--- src/rtl/wasm_stack_seq.sv ---
`default_nettype none
// wasm_stack_seq: operand-stack sequencer between decoder, ALU and stack; checks depth, commits strobes, traps on faults.
// Revision 1.0
module wasm_stack_seq #(
  parameter int W          = 32,
  parameter int DEPTH_LOG2 = 4,
  parameter int TIMEOUT    = 64
) (
  input  logic                  clk,
  input  logic                  rst_n,
  input  logic                  op_valid,
  output logic                  op_ready,
  input  logic [1:0]            op_pop,
  input  logic                  op_push,
  input  logic                  op_src,
  input  logic [W-1:0]          op_imm,
  output logic                  alu_start,
  input  logic                  alu_done,
  input  logic [W-1:0]          alu_result,
  output logic [3:0]            st_pop_num,
  output logic                  st_push,
  output logic [W-1:0]          st_push_data,
  output logic [DEPTH_LOG2:0]   depth,
  output logic                  trap,
  output logic [1:0]            trap_code,
  input  logic                  trap_clr
);

  localparam int DW = DEPTH_LOG2 + 2;
  localparam int AW = DEPTH_LOG2 + 1;
  localparam int CW = $clog2(TIMEOUT + 1);
  localparam logic [DW-1:0] DEPTH_MAX    = DW'(2 ** DEPTH_LOG2);
  localparam logic [CW-1:0] TIMEOUT_LAST = CW'(TIMEOUT - 1);

  localparam logic [1:0] CODE_NONE      = 2'd0;
  localparam logic [1:0] CODE_UNDERFLOW = 2'd1;
  localparam logic [1:0] CODE_OVERFLOW  = 2'd2;
  localparam logic [1:0] CODE_TIMEOUT   = 2'd3;

  typedef enum logic [1:0] {
    IDLE     = 2'd0,
    ALU_WAIT = 2'd1,
    COMMIT   = 2'd2,
    TRAP     = 2'd3
  } state_t;

  state_t          state;
  state_t          state_nxt;
  logic [1:0]      pop_q;
  logic            push_q;
  logic [W-1:0]    data_q;
  logic [CW-1:0]   wait_cnt;
  logic [1:0]      code_q;
  logic [AW-1:0]   depth_q;

  logic            accept;
  logic [DW-1:0]   depth_ext;
  logic [DW-1:0]   depth_after;
  logic            underflow;
  logic            overflow;
  logic            timed_out;

  // Checks use one spare bit so depth + 1 cannot wrap; underflow wraps depth_after but wins priority.
  assign accept      = op_valid && (state == IDLE);
  assign depth_ext   = DW'(depth_q);
  assign underflow   = depth_ext < DW'(op_pop);
  assign depth_after = depth_ext - DW'(op_pop) + DW'(op_push);
  assign overflow    = depth_after > DEPTH_MAX;
  assign timed_out   = (wait_cnt == TIMEOUT_LAST);

  always_ff @(posedge clk or negedge rst_n) begin
    if (!rst_n) begin
      state <= IDLE;
    end else begin
      state <= state_nxt;
    end
  end

  always_comb begin
    state_nxt    = state;
    op_ready     = 1'b0;
    alu_start    = 1'b0;
    st_pop_num   = 4'd0;
    st_push      = 1'b0;
    st_push_data = '0;
    trap         = 1'b0;
    case (state)
      IDLE: begin
        op_ready = 1'b1;
        if (op_valid) begin
          if (underflow || overflow) begin
            state_nxt = TRAP;
          end else if (op_src) begin
            state_nxt = ALU_WAIT;
          end else begin
            state_nxt = COMMIT;
          end
        end
      end
      ALU_WAIT: begin
        alu_start = (wait_cnt == '0);
        if (alu_done) begin
          state_nxt = COMMIT;
        end else if (timed_out) begin
          state_nxt = TRAP;
        end
      end
      COMMIT: begin
        st_pop_num   = 4'(pop_q);
        st_push      = push_q;
        st_push_data = data_q;
        state_nxt    = IDLE;
      end
      TRAP: begin
        trap = 1'b1;
        if (trap_clr) begin
          state_nxt = IDLE;
        end
      end
      default: state_nxt = IDLE;
    endcase
  end

  always_ff @(posedge clk or negedge rst_n) begin
    if (!rst_n) begin
      pop_q    <= 2'd0;
      push_q   <= 1'b0;
      data_q   <= '0;
      wait_cnt <= '0;
      code_q   <= CODE_NONE;
      depth_q  <= '0;
    end else begin
      if (accept) begin
        pop_q  <= op_pop;
        push_q <= op_push;
        data_q <= op_imm;
        if (underflow) begin
          code_q <= CODE_UNDERFLOW;
        end else if (overflow) begin
          code_q <= CODE_OVERFLOW;
        end
      end

      if (state == ALU_WAIT) begin
        wait_cnt <= wait_cnt + 1'b1;
        if (alu_done) begin
          data_q <= alu_result;
        end else if (timed_out) begin
          code_q <= CODE_TIMEOUT;
        end
      end else begin
        wait_cnt <= '0;
      end

      if (state == COMMIT) begin
        depth_q <= depth_q - AW'(pop_q) + AW'(push_q);
      end

      if ((state == TRAP) && trap_clr) begin
        code_q <= CODE_NONE;
      end
    end
  end

  assign depth     = depth_q;
  assign trap_code = code_q;

endmodule
`default_nettype wire

--- config.mk ---
export PLATFORM = ihp-sg13g2
export DESIGN_NAME = wasm_stack_seq
export DESIGN_NICKNAME = d
export VERILOG_FILES = /design/src/rtl/wasm_stack_seq.sv
export SDC_FILE = /design/constraint.sdc
export NUM_CORES = 1
export LEC_CHECK = 0
export BUFFER_PORTS_ARGS = -buffer_cell sg13g2_buf_2
export CAP_MARGIN = 20
export CORE_ASPECT_RATIO = 0.8
export CORE_UTILIZATION = 25
export DETAILED_ROUTE_END_ITERATION = 8
export PLACE_DENSITY = 0.52
export SLEW_MARGIN = 10
export SYNTH_ARGS = -nofsm -noshare
export SYNTH_HDL_FRONTEND = slang
export SYNTH_SLANG_ARGS = --single-unit
--- constraint.sdc ---
create_clock -name clk -period 1.6 [get_ports clk]
set_input_delay 0.24 -clock clk [delete_from_list [all_inputs] [get_ports clk]]
set_output_delay 0.24 -clock clk [all_outputs]
set_load 0.01 [all_outputs]
**Word-level counts from Yosys, hierarchy flattened**

Cells that the tools add are included.

- Bits in registers: 51
- Latch bits: 0
- Bits in writable memories: 0
- Bits in read-only memories: 0
- Input port bits: 73
- Output and inout port bits: 47
- Logic and storage cells: 51
- Memories kept: 0

- $add $sub $neg: 5
- Multiply operators: 0
- Div/mod/pow operators: 0
- $lt $le $gt $ge: 2
- Eq/ne operators: 7
- Shifts and indexed selects: 0
- Mux-type cells: 24
- Bitwise operators: 0
- Reduce and logical (&&, ||, !) cells: 6

Operators by type and width:

| operator | number |
|---|---|
| 2-to-1 mux 32 bit | 4 |
| 2-to-1 mux 2 bit | 14 |
| case mux 2 bit (4 select lines) | 1 |
| adder 7 x 1 -> 7 bit, second input constant | 1 |
| == test 7 x 6 -> 1 bit, second input constant | 1 |
| logical NOT 7 bit | 1 |
| 2-to-1 mux 7 bit | 1 |
| adder 6 x 1 -> 6 bit | 1 |
| greater-than comparator 6 x 5 -> 1 bit, second input constant | 1 |
| subtractor 5 x 2 -> 6 bit | 1 |
| adder 5 x 1 -> 5 bit | 1 |
| less-than comparator 5 x 2 -> 1 bit | 1 |
| subtractor 5 x 2 -> 5 bit | 1 |
| == test 2 bit, second input constant | 2 |
| 2-to-1 mux 1 bit | 4 |
| inequality test 2 bit, second input constant | 2 |
| inequality test 3 bit, second input constant | 1 |
| AND reduction 3 bit | 1 |
| == test 2 x 1 -> 1 bit, second input constant | 1 |
| logical AND 1 bit | 2 |
| logical NOT 2 bit | 1 |
| logical OR 1 bit | 1 |

**Longest topological paths before layout**

Gate-level depths: netlist of run 1.

- Word-level depth: 10
- Mapped depth: 8
- Gate-level depth less buffers: 5

**Worst setup path after synthesis of run 1**

Ideal clock, no wire load.

- Path kind: register to output
- Start point: reg state[1]
- End point: out st_pop_num[0]
- Arrival time: 0.759 ns
- Required time: 1.360 ns
- Slack: 0.601 ns
- Stages on the path, launching flop included: 5
- Buffers on the path: 2
- Cells stage by stage: dfrbpq_1 > nor2b_1 > buf_2 > buf_1 > and2_1

- Word-level cells in the longest chain between the ends: 2

RTL lines:

| item | line | source |
|---|---|---|
| from (decl) | 47 | `state_t state;` |
| from (signal assigned) | 75 | `state <= state_nxt;` |
| == test 2 bit | 87 | `case (state)` |
| 2-to-1 mux 2 bit | 87 |  |
| to (decl) | 20 | `output logic [3:0] st_pop_num,` |

No other way between the ends.

**Final worst setup path of run 1**

- Start point: reg state[1]
- End point: out st_push_data[12]

- Word-level cells in the longest chain between the ends: 2

RTL lines:

| item | line | source |
|---|---|---|
| == test 2 bit | 87 |  |
| 2-to-1 mux 32 bit | 87 |  |
| to (decl) | 22 | `output logic [W-1:0] st_push_data,` |

No other way between the ends.

==> metrics.csv, run 1 <==
metric,value,unit
Lkg Pwr,0.886,uW
insertion delay to the later sink of the worst-skew pair,170,ps
Final Cycle Share,87.8,%
CP Data Required Time,1360,ps
max-fanout violation count,0,
DR vias/cell,5.56,
Worst Tran Pin Value,368,ps
num ports,120,
CTS max path bufs,2,
# DRC,0,
Max transition margin,85.3,%
Mapped Cells,268,
Max Cap Violations,0,
CP Capture Type,primary output,
Core Area,20200,sq um
CTS resizes,0,
synth unique cells,31,
RSZ-0062 raised after global routing,false,
CP max FO,8,
Pwr Total,5590,uW
initial antenna violation count,0,
# rows,33,
post-synthesis sequential area ratio,47.5,%
CTS tree,built,
outcome,"complete, no violations",
initial drt markers,94,
Yosys reg bits,51,
Layout Nets,482,
CTS Root Cell,buf_8,
vias in the first global route,2657,
Synth area leaders,"dfrbpq_1, mux2_1, and2_1",
vias post-DR,2291,
die area,32500,sq um
Final ANT Viol Nets,0,
global-route usage over all layers,5.00,%
final hold vios,0,
Slew Limit Fails,0,
Syn-to-layout area delta,25.4,%
clk sinks,51,
I/O Buffers,117,
f_max,712,MHz
GPL Wtd Cong,0.539,
Pre-antenna DRT Iters,4,
"Primary FF master, synth",dfrbpq_1,
share of layout cells above drive strength 1,35.0,%
Synth Cell Area,5260,sq um
CTS buffer count,9,
Critical Path AT,1160,ps
die width,197,um
cell taking the most area after synthesis,dfrbpq_1,
Peak VDD IR,4170,uV
post-detail-place hpwl,9930,um
Die Ht,165,um
grt ovf,0,
Post CTS Setup Buffer Count,0,
antenna cells,0,
startpoint class of the critical path,flop,
Setup TNS Final,0,ps
endpoints failing setup,0,
Hold Path Class,input port to flop,
Final min period,1400,ps
"Reg clk slew, reported paths",30,ps
post-synthesis area per instance,19.6,sq um
H-tree depth,3,
fillcell total,1341,
WL final,12000,um
initial core utilization,26.1,%
Yosys top cell area share,47.5,%
CP Class,flop to primary output,
pwr dens,847,nW/um^2
yosys warns,1,
wire length per cell,29.2,um
hold_buf cts,0,
Setup Skew,2.38,ps
well tap count,0,
largest net degree at the start of global routing,9,
first-pass GRT wire length,18200,um
[state kept, by name (all words and copies together), names as in the netlist]
| name | count |
|---|---|
| wait_cnt | 7 |
| data_q | 32 |
| state | 2 |
| trap_code | 2 |
| depth | 5 |
| push_q | 1 |
| pop_q | 2 |
[layout by cell type, fill, tap and decap left out, drive strengths merged, types with 4 or more instances in the layout]
cell type  count
xor2           4
nand2          8
nor2b          9
a22oi          6
and2          38
mux2          70
xnor2          7
o21ai          4
nor2          20
inv           10
nand2b         9
buf          153
dfrbpq        51
[report_power, final]
group          internal (uW)  switching [uW]
clock network            423             318
logic                   1240             831
registers               2500             279
total                   4160            1430
[worst max-delay path, cell delays in order, from the launching register on]
cell and delay (ps):
dfrbpq_1 240, nor2b_1 270, buf_2 190, buf_4 130, and2_1 90, buf_2 80
[final timing paths]
check | start | endpoint | slack (ps) | cells past startpoint
min in group asynchronous | rst_n | wait_cnt[2]$_DFF_PN0_ | 310 | 1
setup reg to reg | state[0]$_DFFE_PN0P_ | data_q[21]$_DFF_PN0_ | 380 | 6
hold reg to reg | depth[1]$_DFFE_PN0P_ | depth[1]$_DFFE_PN0P_ | 310 | 1
max in group asynchronous | rst_n | data_q[8]$_DFF_PN0_ | 850 | 3
setup / recovery | state[1]$_DFFE_PN0P_ | st_push_data[12] | 200 | 5
hold / removal | trap_clr | trap_code[0]$_DFF_PN0_ | 230 | 2
[per-stage QoR]
step	cell area, sq um	utilization [%]	hold WS (ps)	instances	worst slack (ps)
6_report	6600	32.7	230	412	195
5_1_grt	6600	32.7	224	412	49.3
4_1_cts	6600	32.7	217	412	136
3_5_place_dp	6360	31.5	305	398	337
3_3_place_gp	6360	31.5	305	398	390
2_1_floorplan	5270	-	291	269	601
[routing by layer]
layer	GRT usage [%]	up-vias	wire, um
Metal1	-	1240	-
Metal2	10.9	1035	5900
Metal3	9.24	16	6090
Metal4	0	0	55
Metal5	0	-	0
[cells in the mapped netlist, types with 2 or more instances]
master    instances
nor3_1            3
nand3_1           2
xnor2_1           7
nor2_2            3
nor4_1            3
o21ai_1           4
nor2_1           17
nor2b_1           9
dfrbpq_1         51
and2_1           38
a21o_1            2
a21oi_1           2
mux2_1           70
buf_2             4
a221oi_1          3
buf_8             2
or2_1             2
buf_1             6
nand2b_1          8
a22oi_1           6
inv_1             5
xor2_1            4
nand2_1           7
nand3b_1          2
buf_16            2
[final cells by class]
cell class / instances / area, sq um / share of cell area (%)
flip-flops and latches: 51 / 2500 / 37.9
multi-input cells: 196 / 2490 / 37.8
repair buffers: 144 / 1320 / 20.0
clock buffers: 9 / 212 / 3.22
clock inverters: 5 / 27.2 / 0.413
inverters: 5 / 27.2 / 0.413
tie cells: 2 / 14.5 / 0.220
[logic make-up (layout without fill, tap and decap cells)]
group,after synthesis,count (layout),share of synthesized area (%)
muxes,70,70,24.1
buffers and inverters,20,163,4.93
AOI/OAI and AO/OA,17,17,3.58
xor gates and xnor gates,11,11,3.04
DFF,51,51,47.5
and+or+nand+nor,98,98,16.7
other,1,2,0.138
Power figures use the tool's default switching activity.
==> run 2: changes to the inputs <==
MAX_ROUTING_LAYER = Metal4   (was not set)
RECOVER_POWER = 25   (was not set)
==> run 2 against run 1 <==
Setup slack improved by 0.77 ps. Clock skew increased by 0.66 ps. Via count decreased by 0.70%. Sequential share of layout area increased by 0.073 points. Utilization decreased by 0.063 points. Hold slack improved by 3.1 ps. Die area unchanged. Routed wire length decreased by 0.19%. Fmax about the same. Final area decreased by 0.19%. Critical path type unchanged.
==> metrics.csv, run 2 (synthesized netlist as in run 1, its figures left out) <==
metric,value,unit,change
die area,32500,sq um,unchanged
vias in the first global route,2670,,+0.49%
Layout Nets,482,,unchanged
CP peak stage delay,270,ps,about the same
crit path cell chain,"nor2b_1, buf_2, buf_4, and2_1, buf_2",,
R2R setup slack,390,ps,about the same
Die Ht,165,um,unchanged
"commonest non-fill, non-tap cell in the layout",buf_2,,
Syn-to-layout area delta,25.1,%,
Lkg Pwr,0.886,uW,about the same
CP Capture Type,primary output,,
Critical Path AT,1160,ps,about the same
post-detail-place hpwl,9930,um,unchanged
I/O Buffers,117,,unchanged
max-fanout violation count,0,,unchanged
CTS resizes,0,,unchanged
clk sinks,51,,unchanged
CTS Root Cell,buf_8,,
wire length per cell,29.2,um,-0.19%
global-route usage over all layers,6.99,%,+2.0 points
share of layout cells above drive strength 1,33.7,%,-1.2 points
pwr dens,848,nW/um^2,about the same
NetSw,1430,uW,about the same
Largest Register,data_q,,
Hold Path Class,input port to flop,,
well tap count,0,,unchanged
first-pass GRT wire length,18200,um,about the same
r2r startpoint,state[1]$_DFFE_PN0P_,,
initial core utilization,26.1,%,unchanged
switch share,25.6,%,about the same
Worst Tran Pin Value,377,ps,+9.46 ps
f_max,712,MHz,about the same
insertion delay to the later sink of the worst-skew pair,180,ps,about the same
Final ANT Viol Nets,0,,unchanged
r2r endpoint,data_q[25]$_DFF_PN0_,,
initial antenna violation count,0,,unchanged
CTS tree,built,,
vias post-DR,2275,,-0.70%
DR vias/cell,5.52,,-0.70%
Final Cycle Share,87.7,%,about the same
most frequent cells in the layout,"buf_2, mux2_1, dfrbpq_1, and2_1, buf_1",,
antenna cells,0,,unchanged
WL final,12000,um,-0.19%
fillcell total,1345,,+0.30%
CP Class,flop to primary output,,
hold path depth,2,,unchanged
startpoint class of the critical path,flop,,
Clk pwr share,13.3,%,about the same
"Reg clk slew, reported paths",30,ps,about the same
outcome,"complete, no violations",,
Peak VDD IR,4170,uV,about the same
hold_buf cts,0,,unchanged
die width,197,um,unchanged
Worst Hold End,trap_code[0]$_DFF_PN0_,,
Worst Min Path Start,trap_clr,,
max FFs per register,32,,unchanged
Worst Reg-to-Reg Cells,6,,unchanged
Setup Skew,3.04,ps,+0.659 ps
final hold vios,0,,unchanged
H-tree depth,3,,unchanged
CP Data Required Time,1360,ps,about the same
Max Cap Violations,0,,unchanged
Slowest cell on crit path,nor2b_1,,
Core Area,20200,sq um,unchanged
CP Launch Point,state[1]$_DFFE_PN0P_,,
Pre-antenna DRT Iters,4,,unchanged
Slew Limit Fails,0,,unchanged
Post CTS Setup Buffer Count,0,,unchanged
initial drt markers,104,,+11%
num ports,120,,unchanged
# rows,33,,unchanged
Setup TNS Final,0,ps,unchanged
CTS max path bufs,2,,unchanged
GPL Wtd Cong,0.673,,+25%
Max transition margin,85.0,%,-0.38 points
grt ovf,0,,unchanged
Comb power frac,37.0,%,about the same
CP max FO,8,,unchanged
endpoints failing setup,0,,unchanged
Final min period,1400,ps,-0.772 ps
sequential share of power,49.7,%,about the same
"Top cell by count, worst path",buf_2,,
CTS buffer count,9,,unchanged
worst hold slack,233,ps,+3.09 ps
# DRC,0,,unchanged
RSZ-0062 raised after global routing,false,,
largest net degree at the start of global routing,9,,unchanged
internal power,4150,uW,-0.12%
[run 2: cell count changes in the layout (fill, tap and decap cells not counted)]
cell,change
buf_1,+4
buf_2,-4
nand2b_1,+1
nand2b_2,-1
[run 2: worst max-delay path, delay by kind of cell, from the launching register on]
family / cells / cell delay (ps)
buffers and inverters: 3 / 390
and+or+nand+nor: 2 / 360
DFF: 1 / 240
[run 2: layout make-up]
| class | instances | area, sq um | area share [%] |
|---|---|---|---|
| clock buffers | 9 | 212 | 3.22 |
| multi-input cells | 196 | 2490 | 37.8 |
| flip-flops and latches | 51 | 2500 | 38.0 |
| repair buffers | 144 | 1310 | 20.0 |
| tie cells | 2 | 14.5 | 0.221 |
| inverters | 5 | 27.2 | 0.413 |
| clock inverters | 5 | 27.2 | 0.413 |
[run 2: through the flow]
stage	worst slack, ps	power, uW	utilization (%)	area (sq um)	instances
floorplan	601	4230	-	5270	269
global placement	390	4880	31.5	6360	398
detailed placement	337	4900	31.5	6360	398
CTS	136	5670	32.7	6600	412
global route	49.8	5950	32.6	6580	412
finish	196	5580	32.6	6580	412
[run 2: power by group through the flow]
stage | Combinational [uW] | Clock (uW) | Sequential, uW
4_1_cts | 2110 | 776 | 2780
6_report | 2070 | 741 | 2770
5_1_grt | 2280 | 830 | 2840
3_3_place_gp | 2080 | 0 | 2790
3_5_place_dp | 2100 | 0 | 2800
2_1_floorplan | 1520 | 0 | 2710
[run 2: per-layer routing]
layer | global-route usage [%] | wire, um
Metal5 | - | 0
Metal4 | 0 | 32
Metal3 | 9.18 | 6060
Metal2 | 11.1 | 5930
[run 2: worst max path at each step]
| stage | end |
|---|---|
| 3_3_place_gp | data_q[25]$_DFF_PN0_ |
| 5_1_grt | st_push_data[12] |
| 2_1_floorplan | st_pop_num[0] |
| 6_report | st_push_data[12] |
| 4_1_cts | st_push_data[16] |
| 3_5_place_dp | st_push_data[16] |
